<file path="config.mk">
export PLATFORM = ihp-sg13g2
export DESIGN_NAME = dll_tlp_framer
export DESIGN_NICKNAME = d
export VERILOG_FILES = /design/src/rtl/dll_tlp_framer.sv
export SDC_FILE = /design/constraint.sdc
export NUM_CORES = 1
export LEC_CHECK = 0
export BUFFER_PORTS_ARGS = -buffer_cell sg13g2_buf_1
export CAP_MARGIN = 20
export CORE_UTILIZATION = 50
export CTS_BUF_LIST = sg13g2_buf_4
export DETAILED_ROUTE_END_ITERATION = 7
export MAX_ROUTING_LAYER = Metal4
export PLACE_DENSITY = 0.81
export SKIP_LAST_GASP = 1
export SYNTH_ARGS = -nofsm -noshare
export SYNTH_HDL_FRONTEND = slang
export SYNTH_SLANG_ARGS = --single-unit
</file>
<file path="constraint.sdc">
create_clock -name clk -period 2.78 [get_ports clk]
set_input_delay 0 -clock clk [delete_from_list [all_inputs] [get_ports clk]]
set_output_delay 0 -clock clk [all_outputs]
set_load 0.02 [all_outputs]
</file>
<file path="src/rtl/dll_tlp_framer.sv">
// Data-link-layer TLP framer: prepends a sequence-number header beat, forwards the TLP, appends the LCRC.
// Optional macro FRAMER_SEQ_LOAD_EN adds seq_load/seq_load_val to preload tx_seq.
module dll_tlp_framer #(
  parameter int SEQ_W   = 12,
  parameter int MAX_LEN = 1024
) (
  input  logic             clk,
  input  logic             rst,
`ifdef FRAMER_SEQ_LOAD_EN
  input  logic             seq_load,
  input  logic [SEQ_W-1:0] seq_load_val,
`endif
  input  logic             in_valid,
  output logic             in_ready,
  input  logic [31:0]      in_data,
  input  logic             in_sop,
  input  logic             in_eop,
  output logic             out_valid,
  input  logic             out_ready,
  output logic [31:0]      out_data,
  output logic             out_sop,
  output logic             out_eop,
  output logic [SEQ_W-1:0] tx_seq,
  output logic             frame_err
);

  localparam int               CNT_W    = $clog2(MAX_LEN + 1);
  localparam logic [CNT_W-1:0] CNT_LAST = CNT_W'(MAX_LEN - 1);
  localparam logic [31:0]      CRC_POLY = 32'h04C11DB7;
  localparam logic [31:0]      CRC_INIT = 32'hFFFFFFFF;

  typedef enum logic [2:0] {IDLE, HDR, DATA, CRC, DROP} state_t;

  state_t           state_q, state_d;
  logic [SEQ_W-1:0] tx_seq_q, tx_seq_d;
  logic [31:0]      crc_q, crc_d;
  logic [CNT_W-1:0] cnt_q, cnt_d;
  logic [31:0]      cap_data_q, cap_data_d;
  logic             cap_eop_q, cap_eop_d;
  logic             cap_valid_q, cap_valid_d;
  logic             null_q, null_d;
  logic             err_q, err_d;
  logic             seq_inc_s;
  logic             in_ready_s, out_valid_s, out_sop_s, out_eop_s;
  logic [31:0]      out_data_s;
  logic             beat_eop_s, beat_sop_s;
  logic [31:0]      hdr_word_s;

  // MSB-first CRC-32 update over one dword (first byte on the wire is data[31:24])
  function automatic logic [31:0] crc32_step(input logic [31:0] crc, input logic [31:0] data);
    logic [31:0] c;
    c = crc;
    for (int i = 31; i >= 0; i--) begin
      if (c[31] ^ data[i]) c = {c[30:0], 1'b0} ^ CRC_POLY;
      else                 c = {c[30:0], 1'b0};
    end
    return c;
  endfunction

  assign hdr_word_s = {16'(tx_seq_q), 16'h0000};

  // Next-state and handshake logic
  always_comb begin
    state_d     = state_q;
    crc_d       = crc_q;
    cnt_d       = cnt_q;
    cap_data_d  = cap_data_q;
    cap_eop_d   = cap_eop_q;
    cap_valid_d = cap_valid_q;
    null_d      = null_q;
    err_d       = 1'b0;
    seq_inc_s   = 1'b0;
    in_ready_s  = 1'b0;
    out_valid_s = 1'b0;
    out_data_s  = 32'h0000_0000;
    out_sop_s   = 1'b0;
    out_eop_s   = 1'b0;
    beat_eop_s  = 1'b0;
    beat_sop_s  = 1'b0;
    case (state_q)
      IDLE: begin
        in_ready_s = 1'b1;
        if (in_valid && in_sop) begin
          cap_data_d  = in_data;
          cap_eop_d   = in_eop;
          cap_valid_d = 1'b1;
          cnt_d       = '0;
          state_d     = HDR;
        end else if (in_valid) begin
          err_d = 1'b1;
        end else begin
          err_d = 1'b0;
        end
      end
      HDR: begin
        out_valid_s = 1'b1;
        out_sop_s   = 1'b1;
        out_data_s  = hdr_word_s;
        if (out_ready) begin
          crc_d   = crc32_step(crc_q, hdr_word_s);
          state_d = DATA;
        end else begin
          state_d = HDR;
        end
      end
      DATA: begin
        // The beat captured in IDLE goes out before the live input is opened up
        if (cap_valid_q) begin
          out_valid_s = 1'b1;
          out_data_s  = cap_data_q;
          beat_eop_s  = cap_eop_q;
        end else begin
          out_valid_s = in_valid;
          in_ready_s  = out_ready;
          out_data_s  = in_data;
          beat_eop_s  = in_eop;
          beat_sop_s  = in_sop;
        end
        if (out_valid_s && out_ready) begin
          cap_valid_d = 1'b0;
          crc_d       = crc32_step(crc_q, out_data_s);
          cnt_d       = cnt_q + CNT_W'(1'b1);
          err_d       = beat_sop_s;
          if (beat_eop_s) begin
            state_d = CRC;
          end else if (cnt_q == CNT_LAST) begin
            err_d   = 1'b1;
            null_d  = 1'b1;
            state_d = CRC;
          end else begin
            state_d = DATA;
          end
        end
      end
      CRC: begin
        out_valid_s = 1'b1;
        out_eop_s   = 1'b1;
        out_data_s  = null_q ? crc_q : ~crc_q;
        if (out_ready) begin
          crc_d  = CRC_INIT;
          null_d = 1'b0;
          if (null_q) begin
            state_d = DROP;
          end else begin
            seq_inc_s = 1'b1;
            state_d   = IDLE;
          end
        end
      end
      DROP: begin
        in_ready_s = 1'b1;
        if (in_valid && in_eop) state_d = IDLE;
        else                    state_d = DROP;
      end
      default: begin
        state_d = IDLE;
      end
    endcase
  end

  // Sequence number: a preload overrides the end-of-frame increment
  always_comb begin
    tx_seq_d = tx_seq_q;
`ifdef FRAMER_SEQ_LOAD_EN
    if (seq_load)       tx_seq_d = seq_load_val;
    else if (seq_inc_s) tx_seq_d = tx_seq_q + SEQ_W'(1'b1);
    else                tx_seq_d = tx_seq_q;
`else
    if (seq_inc_s) tx_seq_d = tx_seq_q + SEQ_W'(1'b1);
    else           tx_seq_d = tx_seq_q;
`endif
  end

  // State registers
  always_ff @(posedge clk or negedge rst) begin
    if (!rst) begin
      state_q     <= IDLE;
      tx_seq_q    <= '0;
      crc_q       <= CRC_INIT;
      cnt_q       <= '0;
      cap_data_q  <= 32'h0000_0000;
      cap_eop_q   <= 1'b0;
      cap_valid_q <= 1'b0;
      null_q      <= 1'b0;
      err_q       <= 1'b0;
    end else begin
      state_q     <= state_d;
      tx_seq_q    <= tx_seq_d;
      crc_q       <= crc_d;
      cnt_q       <= cnt_d;
      cap_data_q  <= cap_data_d;
      cap_eop_q   <= cap_eop_d;
      cap_valid_q <= cap_valid_d;
      null_q      <= null_d;
      err_q       <= err_d;
    end
  end

  assign in_ready  = in_ready_s;
  assign out_valid = out_valid_s;
  assign out_data  = out_data_s;
  assign out_sop   = out_sop_s;
  assign out_eop   = out_eop_s;
  assign tx_seq    = tx_seq_q;
  assign frame_err = err_q;

endmodule
</file>
Yosys cells after proc, flatten, opt, wreduce, memory -nomap -nowiden
Cells that the tools add are included.

Logic and storage cells: 379. Input bits: 38. Bits in registers: 94.

Equal/unequal tests: 11. Reductions and logical operators: 14. Mux-type cells: 235. $add $sub $neg: 2. Bitwise operators: 108.

Operators with widths (number): 32-bit two-way mux (130); 27-bit two-way mux (64); 14-bit NOT (63); 32-bit one-hot mux with 3 select lines (2); 1-bit bitwise XOR (44); 32-bit NOT (1); 1-bit two-way mux (24); 11-bit two-way mux (2); 11-bit one-hot mux with 2 select lines (1); 3-bit two-way mux (5); 3-bit one-hot mux with 5 select lines (1); 12-bit by 1-bit adder with 12-bit output, second input constant (1); 2-bit inequality test, second input constant (6); 11-bit by 1-bit adder with 11-bit output, second input constant (1); 11-bit by 10-bit equality test with 1-bit output, second input constant (1); 1-bit one-hot mux with 2 select lines (5); 3-bit by 2-bit equality test with 1-bit output, second input constant (2); 3-bit AND reduction (2); 5-bit AND reduction (1); 4-bit AND reduction (1); 2-bit nonzero test (2); 2-bit OR reduction (2); 3-bit by 1-bit equality test with 1-bit output, second input constant (1); 3-bit equality test, second input constant (1); other kinds (5) (7).

Longest topological paths before layout
Gate-level depths: netlist (run 1).

Depth after elaboration: 130. Gate-level depth with buffers: 18.

Worst setup path after synthesis (run 1)
No wires, ideal clock.

Path kind: register to register. From: register cap_valid_q. To: register crc_q[13]. Period minus slack after synthesis: 2.862 ns. Cell stages (with the launch flop): 18. Arrival: 2.723 ns. Path slack: -0.082 ns. Buffers on the path: 5. Cell sequence: dfrbpq_1 -> buf_16 -> buf_4 -> mux2_1 -> xnor2_1 -> xnor2_1 -> xor2_1 -> xnor2_1 -> buf_1 -> xor2_1 -> xnor2_1 -> xnor2_1 -> buf_2 -> xnor2_1 -> buf_1 -> xnor2_1 -> xnor2_1 -> a221oi_1.

Cells in the longest elaborated chain, start to end: 107.

Ends and longest elaborated chain: start, declared (line 40) `logic cap_valid_q, cap_valid_d;`; start signal, assigned (line 193) `cap_valid_q <= cap_valid_d;`; 32-bit two-way mux (line 108) `if (cap_valid_q) begin`; 32-bit two-way mux (line 80) `case (state_q)`; 1-bit bitwise XOR (line 54) `if (c[31] ^ data[i]) c = {c[30:0], 1'b0} ^ CRC_POLY;`; 27-bit two-way mux (line 54); 32-bit two-way mux (line 119) `if (out_valid_s && out_ready) begin`; 32-bit two-way mux (line 80); 14-bit NOT (no source line); 27-bit two-way mux (line 54); [91 not listed]; 32-bit two-way mux (line 80); 14-bit NOT (no source line); 27-bit two-way mux (line 54); 32-bit two-way mux (line 119); 32-bit two-way mux (line 80); 27-bit two-way mux (line 54); 32-bit two-way mux (line 119); 32-bit one-hot mux with 3 select lines (line 80); end signal, assigned (line 189) `crc_q <= crc_d;`; end, declared (line 36) `logic [31:0] crc_q, crc_d;`.

Parallel ways exist; a longest one is shown, timed or not. The select of a mux whose other input is x is not followed. A chain may end at the register's enable or synchronous reset.

Worst setup path in the final report (run 1)
From: register cap_valid_q. To: register crc_q[5].

Cells in the longest elaborated chain, start to end: 107.

Ends and longest elaborated chain (line): 32-bit two-way mux (108); 32-bit two-way mux (80); 1-bit bitwise XOR (54); 27-bit two-way mux (54); 32-bit two-way mux (119); 32-bit two-way mux (80); 27-bit two-way mux / 14-bit NOT (equally long branches); 32-bit two-way mux / 27-bit two-way mux (equally long branches) (119, 54); [91 not listed]; 14-bit NOT (no source line) (tied with other cells); 27-bit two-way mux / 32-bit two-way mux (equally long branches) (54, 80); 32-bit two-way mux (119); 32-bit two-way mux (80); 14-bit NOT (no source line) / 1-bit bitwise XOR (equally long branches); 27-bit two-way mux (54); 32-bit two-way mux (119); 32-bit one-hot mux with 3 select lines (80).

Parallel ways exist; a longest one is shown, timed or not. The select of a mux whose other input is x is not followed.

==> metrics.csv, run 1 <==
metric,value,unit
fin crit period,2.97,ns
fraction of layout cells with a size suffix above 1,0.0562,
post-DR wirelength/cell,30.8,um
Tightest Hold Check Type,in2reg,
"most common cell after layout, fill and taps aside",xnor2_1,
# nets final,1608,
htree depth,4,
DRT Wirelength,48.8,mm
ANT cells,0,
failing checks,"fanout limit, setup timing",
number of routed nets with antenna violations,0,
largest net degree at the start of global routing,17,
initial DRC count,951,
pre-CTS WS,-0.216,ns
clk sinks,94,
Top Ports,87,
vias in the first global route,9351,
f_max,337,MHz
period utilisation layout,1.07,
most frequent cells in the layout,"xnor2_1, buf_1, xor2_1",
Synth top area share,0.335,
row count,50,
"Setup violations, final",32,
CTS tree,built,
Worst-path clk slew,0.06,ns
cells after synthesis,1233,
fill count,1795,
Synth Cell Area,18600,um^2
GPL Wtd Cong,0.728,
total track usage,0.160,
Worst Setup End Kind,register,
Slew @ Worst Pin,0.407,ns
synth warn,1,
GRT overflow,0,
PortBufs,86,
Worst-Skew Late Latency,0.33,ns
Clock Path Buffers,2,
RSZ-0062 raised after global routing,true,
crit-path max FO,5,
max-fanout violation count,1,
first-pass GRT wire length,68.3,mm
"top cells by area, synth","xnor2_1, dfrbpq_1, xor2_1",
DP HPWL,36.3,mm
synthesis-to-layout area growth,16.6,%
Max-slew headroom,0.838,
post-synthesis cell type count,31,
syn avg cell area,15.1,um^2
final setup skew,0.0187,ns
Die Ht,228,um
"flops & latches, synth",94,
Critical Path RT,2.98,ns
launch point of the critical path,cap_valid_q$_DFFE_PN0P_,
Initial Util,0.512,
final setup margin,-0.190,ns
kind of critical path,reg2reg,
CP Launch Type,register,
critical path arrival,3.17,ns
Final TNS setup,-3.04,ns
"Seq/Total Area, Yosys",0.247,
DRC,0,
reg2reg start,cap_valid_q$_DFFE_PN0P_,
# Taps,0,
Synth Flop Type,dfrbpq_1,
status,finished with violations,
Final Hold Fails,0,
syn_nets,1271,
DRT Pass-1 Iters,5,
Die Width,228,um
die area,52000,um^2
post-layout util,0.597,
Synth area leader,xnor2_1,
Hold Startpoint,in_data[17],
CTS Buf Count,17,
Root Driver,buf_4,
core footprint,36400,um^2
max-slew violation count,0,
max_cap viols,0,
via/cell ratio,6.44,
vias,10200,
initial antenna violation count,0,
==> registers in the layout, indices dropped and copies added (netlist names) <==
name,cells
frame_err,1
tx_seq,12
crc_q,32
cnt_q,11
cap_valid_q,1
cap_data_q,32
cap_eop_q,1
null_q,1
state_q,3
==> per-stage QoR <==
stage / cell area (um^2) / hold WS, ns / cells
2_1_floorplan: 18600 / 0.0970 / 1233
3_3_place_gp: 19700 / 0.203 / 1395
3_5_place_dp: 19700 / 0.205 / 1395
4_1_cts: 21000 / 0.238 / 1500
5_1_grt: 21700 / 0.235 / 1583
6_report: 21700 / 0.263 / 1583
==> cells in the mapped netlist (2+ instances only) <==
cell type and n:
xnor2_1 430, xor2_1 158, buf_1 112, dfrbpq_1 94
nor2_1 77, mux2_1 76, nand2_1 69, a22oi_1 35
o21ai_1 33, nor3_1 26, nand3_1 23, a21oi_1 15
buf_2 12, nand4_1 11, inv_1 8, nand2b_1 8
nand3b_1 7, a221oi_1 5, and3_1 5, or2_1 4
or3_1 4, a21o_1 3, and2_1 3, buf_8 3
nor2b_1 3, buf_4 2, nor4_1 2, or4_1 2
==> worst max-delay path, stage by stage, from the launching register on <==
cell and delay, ns:
dfrbpq_2 0.24, buf_1 0.11, mux2_2 0.21, xnor2_1 0.09, buf_2 0.13, xor2_1 0.15, xnor2_1 0.21, xnor2_1 0.22
xnor2_1 0.16, buf_2 0.11, xor2_1 0.15, xnor2_1 0.15, buf_2 0.13, xnor2_1 0.10, buf_2 0.11, xnor2_1 0.12
xnor2_1 0.14, buf_1 0.11, mux2_1 0.16, nand3_1 0.05
==> area by class of cell <==
| class | instances | area [um^2] | area share |
|---|---|---|---|
| Timing Repair Buffer | 448 | 3810 | 0.175 |
| Clock buffer | 17 | 247 | 0.0114 |
| Multi-Input combinational cell | 1001 | 12900 | 0.595 |
| Sequential cell | 94 | 4610 | 0.212 |
| Inverter | 8 | 43.5 | 0.00200 |
| Clock inverter | 15 | 81.6 | 0.00376 |
==> final timing paths <==
path | end | depth (start not counted) | slack (ns)
worst max register to register | crc_q[5]$_DFFE_PN1P_ | 19 | -0.19
worst min-delay path | cap_data_q[17]$_DFFE_PN0P_ | 3 | 0.26
worst max-delay path | crc_q[5]$_DFFE_PN1P_ | 19 | -0.19
worst min register to register | cnt_q[0]$_DFFE_PN0P_ | 1 | 0.33
min in group asynchronous | cnt_q[8]$_DFFE_PN0P_ | 2 | 0.34
max in group asynchronous | crc_q[3]$_DFFE_PN1P_ | 5 | 1.62
==> per-layer routing <==
| metal | GRT usage | vias up | wire length (um) |
|---|---|---|---|
| Metal1 | - | 4687 | - |
| Metal2 | 0.293 | 4766 | 23500 |
| Metal3 | 0.175 | 739 | 20000 |
| Metal4 | 0.00859 | 0 | 5350 |
| Metal5 | - | - | 0 |
==> kinds of logic after synthesis <==
family / after synthesis / share of synthesized area
buffers and inverters: 138 / 0.0596
xor gates and xnor gates: 588 / 0.458
AOI/OAI and AO/OA: 91 / 0.0497
and+or+nand+nor: 245 / 0.110
DFF: 94 / 0.247
muxes: 77 / 0.0751
==> timing repair <==
| action | CTS | global route |
|---|---|---|
| endpoints found under the setup margin | 28 | 32 |
| setup buffers | 34 | 87 |
| pin swaps | 27 | 102 |
| resized for setup | 5 | 34 |
| endpoints found under the hold margin | 42 | 0 |
| hold buffers | 39 | 0 |
Power of run 1 is left out: the tool's default activity adds up to more than one toggle a clock period on the data nets, which glitch-free logic cannot reach.
==> run 2: changes to the inputs <==
--- a/config.mk
+++ b/config.mk
@@ -5,13 +5,16 @@
 export SDC_FILE = /design/constraint.sdc
 export NUM_CORES = 1
 export LEC_CHECK = 0
+export ABC_AREA = 1
 export BUFFER_PORTS_ARGS = -buffer_cell sg13g2_buf_1
 export CAP_MARGIN = 20
-export CORE_UTILIZATION = 50
+export CELL_PAD_IN_SITES_DETAIL_PLACEMENT = 0
+export CELL_PAD_IN_SITES_GLOBAL_PLACEMENT = 1
+export CORE_UTILIZATION = 45
 export CTS_BUF_LIST = sg13g2_buf_4
 export DETAILED_ROUTE_END_ITERATION = 7
 export MAX_ROUTING_LAYER = Metal4
-export PLACE_DENSITY = 0.81
+export PLACE_DENSITY = 0.9
 export SKIP_LAST_GASP = 1
 export SYNTH_ARGS = -nofsm -noshare
 export SYNTH_HDL_FRONTEND = slang
==> metrics.csv, run 2 <==
metric,value,unit
largest net degree at the start of global routing,17,
via/cell ratio,5.93,
RSZ-0062 raised after global routing,true,
post-layout util,0.557,
critical path arrival,3.10,ns
Die Width,248,um
DRC,0,
reg2reg start,cap_valid_q$_DFFE_PN0P_,
CTS tree,built,
"top cells by area, synth","xnor2_1, dfrbpq_1, nand2_1",
Hold Path Stages,5,
htree depth,4,
max_cap viols,0,
fraction of layout cells with a size suffix above 1,0.104,
DRT Wirelength,56.2,mm
most frequent cells in the layout,"buf_1, xnor2_1, nand2_1",
Synth Flop Type,dfrbpq_1,
"flops & latches, synth",94,
Worst-path clk slew,0.07,ns
fin crit period,2.91,ns
syn avg cell area,13.0,um^2
vias in the first global route,11800,
status,finished with violations,
post-DR wirelength/cell,26.6,um
CP Launch Type,register,
final setup margin,-0.133,ns
WL Metal2,27.8,mm
Metal4 wire len,5.65,mm
CTS Buf Count,17,
multi-input logic area,14300,um^2
total track usage,0.160,
most common cell in the netlist,xnor2_1,
fill count,2558,
Initial Util,0.455,
clk sinks,94,
Max-slew headroom,0.857,
synth warn,1,
core footprint,45000,um^2
DRT Pass-1 Iters,4,
Synth area leader,xnor2_1,
crit-path max FO,7,
Synth Cell Area,20500,um^2
Hold EP,state_q[0]$_DFFE_PN0P_,
max-fanout violation count,1,
PortBufs,86,
Top Ports,87,
max-slew violation count,0,
flip-flop and latch area,4620,um^2
# nets final,2153,
Critical Path RT,2.96,ns
Die Ht,248,um
ANT cells,0,
cells after synthesis,1579,
Worst Reg-to-Reg Cells,24,
syn_nets,1617,
Synth top area share,0.291,
"Setup violations, final",25,
Clock Path Buffers,2,
r2r endpoint,crc_q[26]$_DFFE_PN1P_,
flop2flop setup slack,-0.13,ns
first-pass GRT wire length,82.2,mm
initial DRC count,833,
# Taps,0,
Tightest Hold Check Type,in2reg,
Root Driver,buf_4,
Worst-Skew Late Latency,0.31,ns
Post-synth top cells,"xnor2_1, nand2_1, xor2_1, o21ai_1, nand3_1",
"Seq/Total Area, Yosys",0.225,
vias,12500,
DP HPWL,45.5,mm
post-synthesis cell type count,31,
die area,61700,um^2
number of routed nets with antenna violations,0,
initial antenna violation count,0,
Hold Startpoint,in_sop,
Worst Setup End Kind,register,
row count,56,
period utilisation layout,1.05,
final setup skew,0.0191,ns
f_max,343,MHz
GRT overflow,0,
synthesis-to-layout area growth,22.5,%
"most common cell after layout, fill and taps aside",buf_1,
pre-CTS WS,-0.290,ns
Final Hold Fails,0,
kind of critical path,reg2reg,
Metal3 wire len,22.8,mm
GPL Wtd Cong,0.667,
Slew @ Worst Pin,0.359,ns
failing checks,"fanout limit, setup timing",
==> run 2: repair_timing <==
| action | 4_1_cts | 5_1_grt |
|---|---|---|
| hold endpoints to repair | 35 | 0 |
| pin swaps | 63 | 144 |
| resized for setup | 38 | 84 |
| endpoints found under the setup margin | 32 | 32 |
| hold buffers | 36 | 0 |
| setup buffers | 74 | 93 |
==> run 2: layout make-up <==
class,count,area share
clock inverters,2,0.000434
repair buffers,632,0.213
inverters,102,0.0228
flip-flops and latches,94,0.184
multi-input cells,1268,0.570
clock buffers,17,0.00984
==> run 2: how the worst max path moves through the flow <==
stage | startpoint | endpoint | slack (ns) | depth (start not counted)
2_1_floorplan | crc_q[31]$_DFFE_PN1P_ | crc_q[13]$_DFFE_PN1P_ | 0.01 | 19
3_3_place_gp | cap_valid_q$_DFFE_PN0P_ | crc_q[6]$_DFFE_PN1P_ | -0.14 | 23
3_5_place_dp | cap_valid_q$_DFFE_PN0P_ | crc_q[23]$_DFFE_PN1P_ | -0.29 | 26
4_1_cts | cap_valid_q$_DFFE_PN0P_ | crc_q[6]$_DFFE_PN1P_ | -0.005 | 19
5_1_grt | cap_valid_q$_DFFE_PN0P_ | crc_q[26]$_DFFE_PN1P_ | -0.32 | 24
6_report | cap_valid_q$_DFFE_PN0P_ | crc_q[26]$_DFFE_PN1P_ | -0.13 | 24
==> run 2: cell families (layout without fill, tap and decap cells) <==
family | count (synthesis) | in the layout | synth area share
simple gates | 538 | 538 | 0.211
flops | 94 | 94 | 0.225
xor+xnor | 534 | 534 | 0.379
buf+inv | 217 | 753 | 0.0886
compound gates | 177 | 177 | 0.0802
mux | 19 | 19 | 0.0168
==> run 2: per-layer routing <==
metal,vias to the layer above,part of all wire,GRT usage
Metal1,6062,-,-
Metal2,5825,0.49,0.296
Metal3,647,0.41,0.168
Metal4,0,0.10,0.0147
Metal5,-,0,-
==> run 2: worst max-delay path, cell delays in order (launching register included) <==
cell	delay, ns
dfrbpq_2	0.25
buf_8	0.11
buf_16	0.07
o21ai_1	0.14
xnor2_1	0.13
buf_2	0.11
nand3_1	0.13
nand3_1	0.10
nand2_2	0.11
buf_8	0.11
nand2_2	0.03
nand3_1	0.14
nand3_1	0.13
nand2_2	0.11
buf_4	0.11
nand2_2	0.05
nand3_1	0.12
buf_1	0.11
nand3_1	0.06
nand2_2	0.07
buf_2	0.14
xnor2_1	0.15
and2_1	0.10
o21ai_1	0.13
o21ai_1	0.06
==> run 2: stage by stage <==
| stage | instance area [um^2] | instances | hold slack, ns | TNS, ns |
|---|---|---|---|---|
| 6_report | 25100 | 2115 | 0.0532 | -2.01 |
| 5_1_grt | 25100 | 2115 | 0.0194 | -7.02 |
| 4_1_cts | 24100 | 2033 | 0.0105 | -0.00483 |
| 3_5_place_dp | 22600 | 1905 | 0.201 | -5.47 |
| 3_3_place_gp | 22600 | 1905 | 0.196 | -2.34 |
| 2_1_floorplan | 20500 | 1579 | 0.0970 | 0 |
Power of run 2 is left out for the same reason.
